$ cat config.mk
export PLATFORM = asap7
export DESIGN_NAME = csr_row_scheduler_flat
export DESIGN_NICKNAME = d
export VERILOG_FILES = /design/src/rtl/csr_row_scheduler_pkg.sv /design/src/rtl/csr_row_scheduler_if.sv /design/src/rtl/csr_row_scheduler.sv /design/src/flat_wrapper.sv
export SDC_FILE = /design/constraint.sdc
export NUM_CORES = 1
export LEC_CHECK = 0
export BUFFER_PORTS_ARGS = -buffer_cell BUFx2_ASAP7_75t_R
export CELL_PAD_IN_SITES_DETAIL_PLACEMENT = 0
export CELL_PAD_IN_SITES_GLOBAL_PLACEMENT = 1
export CORE_ASPECT_RATIO = 1.2
export CORE_UTILIZATION = 30
export CORNER = BC
export DETAILED_ROUTE_END_ITERATION = 16
export PLACE_DENSITY = 0.68
export SLEW_MARGIN = 40
export SYNTH_ARGS = -nofsm -noshare
export SYNTH_HDL_FRONTEND = slang
export SYNTH_SLANG_ARGS = --single-unit
$ cat constraint.sdc
# times in ps, capacitances in fF
create_clock -name clk -period 850 [get_ports clk]
set_input_delay 85 -clock clk [delete_from_list [all_inputs] [get_ports clk]]
set_output_delay 85 -clock clk [all_outputs]
set_load 1 [all_outputs]
$ cat src/rtl/csr_row_scheduler_pkg.sv
// Shared types for the sparse matrix-vector pipeline.
// Scheduler state codes and the element bundle passed to fetch/MAC.
package sparse_pkg;

    localparam int ROW_W_DEF = 16;
    localparam int NNZ_W_DEF = 20;

    localparam logic [2:0] ST_IDLE    = 3'd0;
    localparam logic [2:0] ST_LOAD_LO = 3'd1;
    localparam logic [2:0] ST_LOAD_HI = 3'd2;
    localparam logic [2:0] ST_STREAM  = 3'd3;
    localparam logic [2:0] ST_EMPTY   = 3'd4;
    localparam logic [2:0] ST_DONE    = 3'd5;

    typedef struct packed {
        logic [NNZ_W_DEF-1:0] idx;
        logic [ROW_W_DEF-1:0] row;
        logic                 last;
        logic                 empty;
    } elem_t;

endpackage

$ cat src/rtl/csr_row_scheduler_if.sv
// Element stream from the row scheduler to the value/col fetch stage.
// Valid/ready handshake; payload is held while stalled.
interface csr_row_scheduler_if
    import sparse_pkg::*;
#(
    parameter int ROW_W = ROW_W_DEF,
    parameter int NNZ_W = NNZ_W_DEF
);

    logic             elem_valid;
    logic             elem_ready;
    logic [NNZ_W-1:0] elem_idx;
    logic [ROW_W-1:0] elem_row;
    logic             elem_last;
    logic             elem_empty;

    modport master (
        output elem_valid,
        output elem_idx,
        output elem_row,
        output elem_last,
        output elem_empty,
        input  elem_ready
    );

    modport slave (
        input  elem_valid,
        input  elem_idx,
        input  elem_row,
        input  elem_last,
        input  elem_empty,
        output elem_ready
    );

endinterface

$ cat src/rtl/csr_row_scheduler.sv
// Walks the CSR row-pointer array and streams one nonzero index per
// handshake, tagged with row and row-end, to the fetch/MAC pipeline.
module csr_row_scheduler
    import sparse_pkg::*;
#(
    parameter int ROW_W = ROW_W_DEF,
    parameter int NNZ_W = NNZ_W_DEF
) (
    input  logic               clk,
    input  logic               rst,
    input  logic               start,
    input  logic [ROW_W-1:0]   num_rows,
    output logic               busy,
    output logic               done,
    output logic               err,
    output logic               ptr_rd_en,
    output logic [ROW_W:0]     ptr_rd_addr,
    input  logic [NNZ_W-1:0]   ptr_rd_data,
    csr_row_scheduler_if.master elem
);

    localparam logic [ROW_W:0]   ADDR_ONE = {{ROW_W{1'b0}}, 1'b1};
    localparam logic [ROW_W:0]   ADDR_TWO = {{(ROW_W-1){1'b0}}, 2'b10};
    localparam logic [ROW_W-1:0] ROW_ONE  = {{(ROW_W-1){1'b0}}, 1'b1};
    localparam logic [NNZ_W-1:0] NNZ_ONE  = {{(NNZ_W-1){1'b0}}, 1'b1};

    logic [2:0]       state_q, state_d;
    logic [NNZ_W-1:0] lo_q, lo_d;
    logic [NNZ_W-1:0] hi_q, hi_d;
    logic [NNZ_W-1:0] cur_q, cur_d;
    logic [ROW_W-1:0] row_q, row_d;
    logic [ROW_W-1:0] nrows_q, nrows_d;
    logic             err_q, err_d;

    logic             valid;
    logic             in_stream;
    logic             in_empty;
    logic             last_el;
    logic             hs;

    assign in_stream = (state_q == ST_STREAM);
    assign in_empty  = (state_q == ST_EMPTY);
    assign valid     = in_stream | in_empty;
    assign last_el   = in_empty | (in_stream & (cur_q == hi_q - NNZ_ONE));
    assign hs        = valid & elem.elem_ready;

    always_comb begin
        state_d     = state_q;
        lo_d        = lo_q;
        hi_d        = hi_q;
        cur_d       = cur_q;
        row_d       = row_q;
        nrows_d     = nrows_q;
        err_d       = err_q;
        ptr_rd_en   = 1'b0;
        ptr_rd_addr = '0;
        done        = 1'b0;

        unique case (state_q)
            ST_IDLE: begin
                if (start) begin
                    err_d = 1'b0;
                    if (num_rows == '0) begin
                        state_d = ST_DONE;
                    end else begin
                        nrows_d     = num_rows;
                        row_d       = '0;
                        ptr_rd_en   = 1'b1;
                        ptr_rd_addr = '0;
                        state_d     = ST_LOAD_LO;
                    end
                end
            end
            ST_LOAD_LO: begin
                lo_d        = ptr_rd_data;
                ptr_rd_en   = 1'b1;
                ptr_rd_addr = {1'b0, row_q} + ADDR_ONE;
                state_d     = ST_LOAD_HI;
            end
            ST_LOAD_HI: begin
                hi_d  = ptr_rd_data;
                cur_d = lo_q;
                if (ptr_rd_data > lo_q) begin
                    state_d = ST_STREAM;
                end else begin
                    state_d = ST_EMPTY;
                end
                if (ptr_rd_data < lo_q) begin
                    err_d = 1'b1;
                end
            end
            ST_STREAM: begin
                if (hs && !last_el) begin
                    cur_d = cur_q + NNZ_ONE;
                end
            end
            ST_EMPTY: begin
            end
            ST_DONE: begin
                done    = 1'b1;
                state_d = ST_IDLE;
            end
            default: begin
                state_d = ST_IDLE;
            end
        endcase

        // Row end: the next row's low pointer is this row's high pointer,
        // so only entry row+2 needs fetching.
        if (hs && last_el) begin
            if (row_q == nrows_q - ROW_ONE) begin
                state_d = ST_DONE;
            end else begin
                lo_d        = hi_q;
                row_d       = row_q + ROW_ONE;
                ptr_rd_en   = 1'b1;
                ptr_rd_addr = {1'b0, row_q} + ADDR_TWO;
                state_d     = ST_LOAD_HI;
            end
        end
    end

    always_ff @(posedge clk or negedge rst) begin
        if (!rst) begin
            state_q <= ST_IDLE;
            lo_q    <= '0;
            hi_q    <= '0;
            cur_q   <= '0;
            row_q   <= '0;
            nrows_q <= '0;
            err_q   <= 1'b0;
        end else begin
            state_q <= state_d;
            lo_q    <= lo_d;
            hi_q    <= hi_d;
            cur_q   <= cur_d;
            row_q   <= row_d;
            nrows_q <= nrows_d;
            err_q   <= err_d;
        end
    end

    assign busy            = (state_q != ST_IDLE) && (state_q != ST_DONE);
    assign err             = err_q;
    assign elem.elem_valid = valid;
    assign elem.elem_idx   = in_stream ? cur_q : '0;
    assign elem.elem_row   = valid ? row_q : '0;
    assign elem.elem_last  = valid & last_el;
    assign elem.elem_empty = in_empty;

endmodule
$ cat src/flat_wrapper.sv
// flat-port wrapper written by rule: the top's interface ports become plain ports
module csr_row_scheduler_flat import sparse_pkg::*;
#(
    parameter int ROW_W = ROW_W_DEF,
    parameter int NNZ_W = NNZ_W_DEF
)
  (clk, rst, start, num_rows, busy, done, err, ptr_rd_en, ptr_rd_addr, ptr_rd_data, elem_elem_valid, elem_elem_idx, elem_elem_row, elem_elem_last, elem_elem_empty, elem_elem_ready);
  csr_row_scheduler_if #(.ROW_W(ROW_W), .NNZ_W(NNZ_W)) elem_i ();
  input  logic clk;
  input  logic rst;
  input  logic start;
  input  logic [ROW_W-1:0] num_rows;
  output logic busy;
  output logic done;
  output logic err;
  output logic ptr_rd_en;
  output logic [ROW_W:0] ptr_rd_addr;
  input  logic [NNZ_W-1:0] ptr_rd_data;
  output wire logic [$bits(elem_i.elem_valid)-1:0] elem_elem_valid;
  output wire logic [$bits(elem_i.elem_idx)-1:0] elem_elem_idx;
  output wire logic [$bits(elem_i.elem_row)-1:0] elem_elem_row;
  output wire logic [$bits(elem_i.elem_last)-1:0] elem_elem_last;
  output wire logic [$bits(elem_i.elem_empty)-1:0] elem_elem_empty;
  input wire logic [$bits(elem_i.elem_ready)-1:0] elem_elem_ready;
  assign elem_elem_valid = elem_i.elem_valid;
  assign elem_elem_idx = elem_i.elem_idx;
  assign elem_elem_row = elem_i.elem_row;
  assign elem_elem_last = elem_i.elem_last;
  assign elem_elem_empty = elem_i.elem_empty;
  assign elem_i.elem_ready = elem_elem_ready;
  csr_row_scheduler #(.ROW_W(ROW_W), .NNZ_W(NNZ_W)) u_core (.clk(clk), .rst(rst), .start(start), .num_rows(num_rows), .busy(busy), .done(done), .err(err), .ptr_rd_en(ptr_rd_en), .ptr_rd_addr(ptr_rd_addr), .ptr_rd_data(ptr_rd_data), .elem(elem_i));
endmodule
==> results of run 1 <==
-- registers in the layout, summed over array words and instances (netlist names) --
signal,cells
u_core.err,1
u_core.nrows_q,16
u_core.hi_q,20
u_core.state_q,3
u_core.lo_q,20
u_core.cur_q,20
u_core.row_q,16
-- worst paths after layout --
path                                   startpoint                  to  slack (ps)  cells after the start
worst min-delay path                   u_core.err          u_core.err          41                      1
worst min register to register         u_core.err          u_core.err          41                      1
worst max-delay path            u_core.state_q[0]     ptr_rd_addr[10]         317                      9
min in group asynchronous                     rst     u_core.cur_q[8]          45                      1
max in group asynchronous                     rst  u_core.nrows_q[11]         676                      4
worst max register to register  u_core.state_q[0]    u_core.row_q[10]         434                      8
-- worst max-delay path, cell delays in order, from the launching register on --
cell	delay (ps)
DFFASRHQNx1	68
INVx1	36
AND3x1	24
BUFx3	34
OA211x2	58
AO21x1	25
AND2x2	54
AO21x1	34
AO32x1	26
BUFx2	15
-- final cells by class --
class | count | area, µm²
Fill cell | 1838 | 240
Multi-Input combinational cell | 630 | 67.4
Sequential cell | 96 | 36.4
Timing Repair Buffer | 107 | 8.44
Tap cell | 154 | 4.49
Tie cell | 96 | 4.20
Inverter | 55 | 2.41
Clock buffer | 11 | 1.22
Clock inverter | 5 | 0.467
-- logic make-up (layout without fill, tap and decap cells) --
kind of cell / Yosys count / after routing / share of synthesized area [%]
and+or+nand+nor: 306 / 306 / 25.8
AOI/OAI and AO/OA: 256 / 256 / 25.0
buffers and inverters: 124 / 178 / 6.79
DFF: 96 / 96 / 32.7
xor gates and xnor gates: 61 / 61 / 8.79
adders and majority gates: 7 / 7 / 0.825
other: 1 / 96 / 0.0393
-- placed cells by master, fill, tap and decap left out, types with 5 or more instances in the layout --
cell | netlist | routed
OAI21x1 | 31 | 31
AND5x1 | 9 | 9
NOR3x1 | 5 | 5
AND2x2 | 49 | 49
XNOR2x2 | 32 | 32
OR5x1 | 5 | 5
TIEHIx1 | 1 | 96
INVx1 | 55 | 55
OA211x2 | 36 | 36
DFFASRHQNx1 | 96 | 96
AO32x1 | 14 | 14
AOI21x1 | 25 | 25
AND3x1 | 29 | 29
OR4x1 | 20 | 20
XOR2x2 | 29 | 29
AO21x1 | 88 | 88
MAJx2 | 7 | 7
BUFx4 | 0 | 9
BUFx2 | 67 | 100
AND4x1 | 15 | 15
NOR2x1 | 58 | 58
NAND2x1 | 55 | 53
OR3x1 | 46 | 46
OAI22x1 | 7 | 7
OA21x2 | 39 | 39
OR2x2 | 11 | 11
-- layer usage --
layer	track usage, %	vias up	part of all wire (%)
M1	-	3180	-
M2	16.8	4903	37
M3	17.6	375	54
M4	1.73	56	6.4
M5	1.69	0	2.4
M6	0	0	0
M7	0	-	0
-- report_power, final --
part	total [mW]	switching (mW)	internal (mW)
combinational	0.681	0.315	0.365
clock	0.106	0.0668	0.0393
sequential	0.395	0.134	0.262
total	1.18	0.516	0.667
-- per-stage QoR --
step | setup slack (ps) | instances | utilization [%]
floorplan | 457 | 946 | -
global placement | 344 | 1134 | 33.5
detailed placement | 376 | 1134 | 33.6
CTS | 316 | 1150 | 34.0
global route | 298 | 1154 | 34.3
finish | 317 | 1154 | 34.3
==> flow_metrics.py, run 1 <==
metrics = {
    "finish": {
        "nets": 1035,
        "fin_area_um2": 125,
        "area_growth_pct": 12.4,
        "drive_gt1_share_pct": 33.3,
        "diodes": 0,
    },
    "worst_setup_path": {
        "end_kind": "output port",
        "crit_fanout": 54,
        "worstSetupPathType": "flip-flop to output port",
        "crit_arrival_ps": 448,
        "cp-start-kind": "flip-flop",
        "required_ps": 765,
    },
    "sta": {
        "min_period_ps": 533,
        "slew_violations": 0,
        "fmax_ghz": 1.88,
        "post-route-period-util_pct": 62.7,
        "setup_viol": 0,
        "worst_slew_pin_slew_ps": 163,
        "rsz0062_at_grt": "no",
        "hold_ws_ps": 40.6,
        "final_hold_viol_count": 0,
        "setup_tns_ps": 0,
        "slew-limit-headroom_pct": 49.0,
        "fin_skew_ps": 4.68,
    },
    "power": {
        "p_per_area_nw_per_um2": 9460,
        "peakVddDrop_mv": 2.30,
        "power_mw": 1.18,
        "leakagePower_nw": 66.5,
    },
    "drt": {
        "drt-initial-drc-count": 240,
        "vias_per_cell": 7.38,
        "wl_m4_um": 190,
        "drtPass1Iterations": 4,
        "m3_length_um": 1590,
        "finalWirelength_um": 2960,
        "drc": 0,
        "route.layer.m2.wl_um": 1110,
        "antenna_left": 0,
        "routedWlPerCell_um": 2.56,
        "vias": 8514,
    },
    "die": {
        "die_h_um": 23.1,
        "initial_utilization_pct": 30.5,
        "core_um2": 365,
        "die-area_um2": 452,
        "rows": 77,
        "die_w_um": 19.6,
        "pin_count": 100,
    },
    "global_route": {
        "grt_pass1_vias": 7762,
        "grt_use_total_pct": 7.85,
        "gr-total-overflow": 0,
        "grt_max_degree": 60,
        "grt_pass1_wl_um": 4450,
    },
    "placed_design": {
        "hpwl_um": 2190,
        "place_area_um2": 122,
        "gp_congestion": 0.561,
        "io_buffers": 99,
    },
    "run_status": {
        "status": "complete, no violations",
    },
    "yosys": {
        "netlist_area_um2": 111,
        "synth-seq-cells": 96,
        "yosysWarnings": 1,
        "synthArstFlopShare_pct": 100,
        "yosysSeqAreaShare_pct": 32.7,
        "syn_area_per_cell_um2": 0.131,
        "synth_cell_types": 36,
        "synth_area_leaders": "DFFASRHQNx1 (33%), AO21x1 (6.9%), XNOR2x2 (4.6%), NOR2x1 (4.6%), BUFx2 (4.4%)",
        "syn_inst": 851,
        "synth_most_common_cell": "DFFASRHQNx1",
        "synth_top_area_cell": "DFFASRHQNx1",
        "synth.top_cells.by_count": "DFFASRHQNx1 (96), AO21x1 (88), BUFx2 (67)",
        "yosys.area.top_type_share_pct": 32.7,
        "synth_ff_type": "DFFASRHQNx1",
    },
    "min_path": {
        "hp-class": "flip-flop to flip-flop",
    },
    "clocking": {
        "clk_latency_ps": 53,
        "cts_sinks": 96,
        "post-cts-setup-buffers": 0,
        "postCtsResizedCells": 0,
        "cts_max_path_buffers": 2,
        "root_buffer": "BUFx4",
        "holdBufCountCts": 0,
        "clkTransAtPathRegs_ps": 22,
        "cts_buffers": 9,
        "h-tree-depth": 3,
        "cts_tree": "built",
    },
    "flow_run": {
        "maxCapViolations": 0,
    },
}
Power figures use the tool's default switching activity.
==> run 2: changes to the inputs <==
--- a/config.mk
+++ b/config.mk
@@ -12,7 +12,7 @@
 export CORE_UTILIZATION = 30
 export CORNER = BC
 export DETAILED_ROUTE_END_ITERATION = 16
-export PLACE_DENSITY = 0.68
+export PLACE_DENSITY = 0.7
 export SLEW_MARGIN = 40
 export SYNTH_ARGS = -nofsm -noshare
 export SYNTH_HDL_FRONTEND = slang
==> constraint.sdc (replaced) <==
# times in ps, capacitances in fF
create_clock -name clk -period 460 [get_ports clk]
set_input_delay 46 -clock clk [delete_from_list [all_inputs] [get_ports clk]]
set_output_delay 46 -clock clk [all_outputs]
set_load 1 [all_outputs]
==> flow_metrics.py, run 2 (synthesis gave the netlist of run 1 again) <==
metrics = {
    "drt": {
        "routedWlPerCell_um": 2.49,
        "antenna_left": 0,
        "drt-initial-drc-count": 257,
        "vias_per_cell": 7.39,
        "finalWirelength_um": 2900,
        "vias": 8628,
        "drc": 0,
        "drtPass1Iterations": 4,
    },
    "sta": {
        "min_period_ps": 453,
        "fin_skew_ps": 5.96,
        "final_hold_viol_count": 0,
        "worst_slew_pin_slew_ps": 172,
        "post-route-period-util_pct": 98.4,
        "rsz0062_at_grt": "no",
        "slew-limit-headroom_pct": 46.1,
        "setup_tns_ps": 0,
        "fmax_ghz": 2.21,
        "hold_ws_ps": 5.37,
        "setup_viol": 0,
        "slew_violations": 0,
    },
    "power": {
        "p_per_area_nw_per_um2": 17300,
        "switchingPower_mw": 0.957,
        "peakVddDrop_mv": 3.51,
        "clockPowerShare_pct": 9.3,
        "p_seq_share_pct": 32.1,
        "power_mw": 2.20,
        "internal_power_mw": 1.24,
        "p_sw_share_pct": 43.5,
        "leakagePower_nw": 67.7,
        "combinationalPowerShare_pct": 58.6,
    },
    "die": {
        "core_um2": 365,
        "rows": 77,
        "die_w_um": 19.6,
        "initial_utilization_pct": 30.5,
        "pin_count": 100,
        "die_h_um": 23.1,
        "die-area_um2": 452,
    },
    "clocking": {
        "root_buffer": "BUFx4",
        "cts_sinks": 96,
        "h-tree-depth": 3,
        "cts_buffers": 9,
        "cts_max_path_buffers": 2,
        "cts_tree": "built",
        "clk_latency_ps": 54,
        "clkTransAtPathRegs_ps": 27,
    },
    "finish": {
        "most-common-layout-cells": "BUFx2 (100), DFFASRHQNx1 (96), TIEHIx1 (96)",
        "largestRegisters": "u_core.cur_q: 20 flops, u_core.hi_q: 20 flops, u_core.lo_q: 20 flops",
        "mostFrequentLayoutCell": "BUFx2",
        "drive_gt1_share_pct": 34.2,
        "diodes": 0,
        "area_growth_pct": 14.0,
        "nets": 1049,
    },
    "worst_setup_path": {
        "worstSetupPathType": "flip-flop to output port",
        "required_ps": 414,
        "cp-start-kind": "flip-flop",
        "end_kind": "output port",
        "crit_arrival_ps": 407,
        "crit_fanout": 54,
        "reg2reg_depth": 9,
    },
    "global_route": {
        "grt_max_degree": 55,
        "gr-total-overflow": 0,
        "grt_pass1_vias": 7563,
        "grt_pass1_wl_um": 4320,
        "grt_use_total_pct": 7.65,
    },
    "placed_design": {
        "gp_congestion": 0.563,
        "io_buffers": 99,
        "hpwl_um": 2200,
    },
    "min_path": {
        "hold_depth": 2,
        "hp-class": "input pin to flip-flop",
    },
    "run_status": {
        "status": "complete, no violations",
    },
    "flow_run": {
        "maxCapViolations": 0,
    },
}
-- run 2: cell count changes in the layout (fill, tap and decap cells not counted), sizes merged --
cell / before / now
CKINVDC: 0 / 3
BUF: 118 / 131
INV: 60 / 58
-- run 2: final timing paths --
kind | to | slack [ps] | from
setup / recovery | ptr_rd_addr[10] | 7 | u_core.state_q[1]
max in group asynchronous | u_core.row_q[2] | 364 | rst
min in group asynchronous | u_core.cur_q[7] | 8 | rst
hold / removal | u_core.nrows_q[4] | 5 | num_rows[4]
setup reg to reg | u_core.row_q[15] | 59 | u_core.state_q[1]
hold reg to reg | u_core.err | 40 | u_core.err
-- run 2: power groups by stage --
| stage | logic (mW) | registers (mW) | clock network (mW) |
|---|---|---|---|
| after floorplan | 1.20 | 0.626 | 0 |
| after global placement | 1.26 | 0.724 | 0 |
| after detailed placement | 1.27 | 0.724 | 0 |
| after CTS | 1.28 | 0.710 | 0.205 |
| after global routing | 1.34 | 0.720 | 0.215 |
| final | 1.29 | 0.707 | 0.204 |
-- run 2: through the flow --
step                util [%]  instances  setup slack (ps)  area [µm²]
floorplan                  -        946               106         115
global placement        33.8       1146              54.5         123
detailed placement      34.0       1148              47.3         124
CTS                     34.7       1166              1.02         127
global route            34.8       1168             0.656         127
finish                  34.8       1168              7.19         127
-- run 2: critical path, stage by stage (launching register included) --
cell,delay [ps]
DFFASRHQNx1,56
INVx1,25
AND3x1,18
BUFx4,32
OA211x2,61
AO21x1,25
AND2x2,28
AO21x1,27
AO32x1,27
BUFx2,15
-- run 2: area by class of cell --
class	count	area [µm²]
fillers	1783	238
tie cells	96	4.20
flip-flops and latches	96	36.4
multi-input cells	630	67.4
repair buffers	121	9.55
inverters	55	2.41
clock inverters	6	1.25
clock buffers	10	1.15
well taps	154	4.49
-- run 2: repair_timing --
item / in CTS / in global routing
endpoints found under the hold margin: 12 / 0
hold buffers: 1 / 0
setup endpoints to repair: 2 / 12
pin swaps: 0 / 1
gates resized for setup: 1 / 2
setup buffers: 1 / 2
-- run 2: metal layers --
layer  vias up  track usage [%]  share of wire, %  wire length (µm)
M1        3208                -                 -                 -
M2        4930             17.8                40              1170
M3         440             15.8                50              1460
M4          50             1.64               7.1               207
M5           0             1.90               2.4                70
M6           0                0                 0                 0
M7           -                0                 0                 0
==> run 3: changes to the inputs <==
--- a/config.mk
+++ b/config.mk
@@ -9,11 +9,13 @@
 export CELL_PAD_IN_SITES_DETAIL_PLACEMENT = 0
 export CELL_PAD_IN_SITES_GLOBAL_PLACEMENT = 1
 export CORE_ASPECT_RATIO = 1.2
-export CORE_UTILIZATION = 30
+export CORE_UTILIZATION = 43
 export CORNER = BC
 export DETAILED_ROUTE_END_ITERATION = 16
-export PLACE_DENSITY = 0.7
+export PLACE_DENSITY = 0.9
+export SETUP_SLACK_MARGIN = 20.0
 export SLEW_MARGIN = 40
 export SYNTH_ARGS = -nofsm -noshare
 export SYNTH_HDL_FRONTEND = slang
 export SYNTH_SLANG_ARGS = --single-unit
+export TNS_END_PERCENT = 10
==> flow_metrics.py, run 3 (synthesis gave the netlist of run 1 again) <==
metrics = {
    "run_status": {
        "status": "complete, no violations",
    },
    "flow_run": {
        "maxCapViolations": 0,
    },
    "clocking": {
        "clk_latency_ps": 53,
        "cts_max_path_buffers": 2,
        "cts_tree": "built",
        "h-tree-depth": 3,
        "root_buffer": "BUFx4",
        "clkTransAtPathRegs_ps": 27,
        "cts_sinks": 96,
        "cts_buffers": 9,
    },
    "power": {
        "peakVddDrop_mv": 5.91,
        "leakagePower_nw": 70.5,
        "p_per_area_nw_per_um2": 17400,
    },
    "die": {
        "die-area_um2": 327,
        "die_h_um": 19.6,
        "initial_utilization_pct": 44.0,
        "core_um2": 253,
        "pin_count": 100,
        "rows": 64,
        "die_w_um": 16.7,
    },
    "sta": {
        "worst_slew_pin_slew_ps": 165,
        "min_period_ps": 451,
        "setup_tns_ps": 0,
        "final_hold_viol_count": 0,
        "setup_viol": 0,
        "rsz0062_at_grt": "yes",
        "post-route-period-util_pct": 98.0,
        "slew_violations": 0,
        "fin_skew_ps": 5.71,
        "fmax_ghz": 2.22,
        "slew-limit-headroom_pct": 48.4,
    },
    "worst_setup_path": {
        "crit_fanout": 54,
        "r2r-start": "u_core.state_q[1]",
        "cp_cell_sequence": "INVx1 -> AND3x1 -> BUFx4 -> OA211x2 -> AO21x1 -> AND2x2 -> AO21x1 -> AO32x1 -> BUFx2",
        "regToRegSetupSlack_ps": 60,
        "reg2reg_depth": 9,
        "cp-start-kind": "flip-flop",
        "end_kind": "output port",
        "required_ps": 414,
        "cpPeakStageDelay_ps": 65,
        "worstSetupPathType": "flip-flop to output port",
        "cp_num_buf_inv": 3,
        "slowest_stage": "DFFASRHQNx1",
        "reg2reg_to": "u_core.row_q[15]",
        "worst_path_dominant_cell_family": "compound AO/OA/AOI/OAI gates",
        "crit_top_cell": "AO21x1",
        "crit_arrival_ps": 405,
    },
    "placed_design": {
        "hpwl_um": 2050,
        "gp_congestion": 0.586,
        "io_buffers": 99,
        "place_area_um2": 123,
    },
    "finish": {
        "nets": 1073,
        "largestRegisters": "u_core.cur_q: 20 flops, u_core.hi_q: 20 flops, u_core.lo_q: 20 flops",
        "mostFrequentLayoutCell": "BUFx2",
        "drive_gt1_share_pct": 35.9,
        "fin_area_um2": 128,
        "diodes": 0,
        "area_growth_pct": 15.4,
        "most-common-layout-cells": "BUFx2 (100), DFFASRHQNx1 (96), TIEHIx1 (96)",
    },
    "global_route": {
        "grt_pass1_wl_um": 4140,
        "grt_max_degree": 55,
        "grt_pass1_vias": 7841,
        "grt_use_total_pct": 9.88,
        "gr-total-overflow": 0,
    },
    "min_path": {
        "hold_path_startpoint": "ptr_rd_data[17]",
        "hold_depth": 2,
        "hp-class": "input pin to flip-flop",
        "hold_end": "u_core.hi_q[17]",
    },
    "drt": {
        "vias": 8854,
        "routedWlPerCell_um": 2.35,
        "drc": 0,
        "drt-initial-drc-count": 253,
        "drtPass1Iterations": 3,
        "antenna_left": 0,
        "finalWirelength_um": 2740,
        "vias_per_cell": 7.59,
    },
}
## run 3: how the worst max path moves through the flow
stage / start / endpoint / cells after the start / slack (ps)
after floorplan: u_core.nrows_q[1] / ptr_rd_addr[4] / 10 / 106
after global placement: u_core.nrows_q[1] / u_core.row_q[6] / 10 / 64
after detailed placement: u_core.nrows_q[1] / u_core.row_q[14] / 10 / 59
after CTS: u_core.nrows_q[1] / ptr_rd_addr[14] / 10 / 14
after global routing: u_core.hi_q[2] / ptr_rd_addr[12] / 10 / 19
final: u_core.state_q[1] / ptr_rd_addr[10] / 9 / 9
## run 3: final cells by class
| cell class | instances | area [µm²] |
|---|---|---|
| inverters | 55 | 2.41 |
| multi-input cells | 630 | 67.4 |
| flip-flops and latches | 96 | 36.4 |
| clock inverters | 7 | 1.39 |
| tie cells | 96 | 4.20 |
| well taps | 128 | 3.73 |
| fillers | 1357 | 124 |
| repair buffers | 145 | 12.0 |
| clock buffers | 9 | 0.919 |
## run 3: worst reg2reg max path: stages, from the launching register on
cell	delay, ps
DFFASRHQNx1	65
INVx1	28
AND3x1	19
BUFx4	33
OA211x2	88
AO21x1	25
NAND2x2	29
BUFx3	33
NAND2x1	42
OAI21x1	25
## run 3: layer usage
| layer | share of wire, % | GRT usage (%) | routed length (µm) |
|---|---|---|---|
| M7 | 0 | 0 | 0 |
| M6 | 0 | 0 | 0 |
| M5 | 2.2 | 2.15 | 59 |
| M4 | 9.9 | 2.15 | 270 |
| M3 | 53 | 21.8 | 1470 |
| M2 | 34 | 21.6 | 945 |
## run 3: per-stage QoR
stage	power (mW)	worst slack (ps)	hold slack [ps]	instances	util [%]
after floorplan	1.83	106	29.1	946	-
after global placement	1.98	63.9	42.4	1118	48.4
after detailed placement	1.99	59.4	42.3	1121	48.8
after CTS	2.18	14.4	5.53	1139	49.8
after global routing	2.30	19.1	3.68	1166	50.8
final	2.23	9.08	6.70	1166	50.8
## run 3: repair_timing
item | CTS | global route
pin swaps | 0 | 9
setup endpoints to repair | 11 | 14
hold buffers | 2 | 0
setup buffers | 0 | 27
hold endpoints to repair | 5 | 0
resized for setup | 2 | 5
## run 3: report_power, final
group | internal, mW | switching [mW] | leakage (nW) | total, mW
logic | 0.718 | 0.625 | 58.3 | 1.34
clock network | 0.0612 | 0.130 | 1.29 | 0.192
registers | 0.484 | 0.214 | 10.9 | 0.698
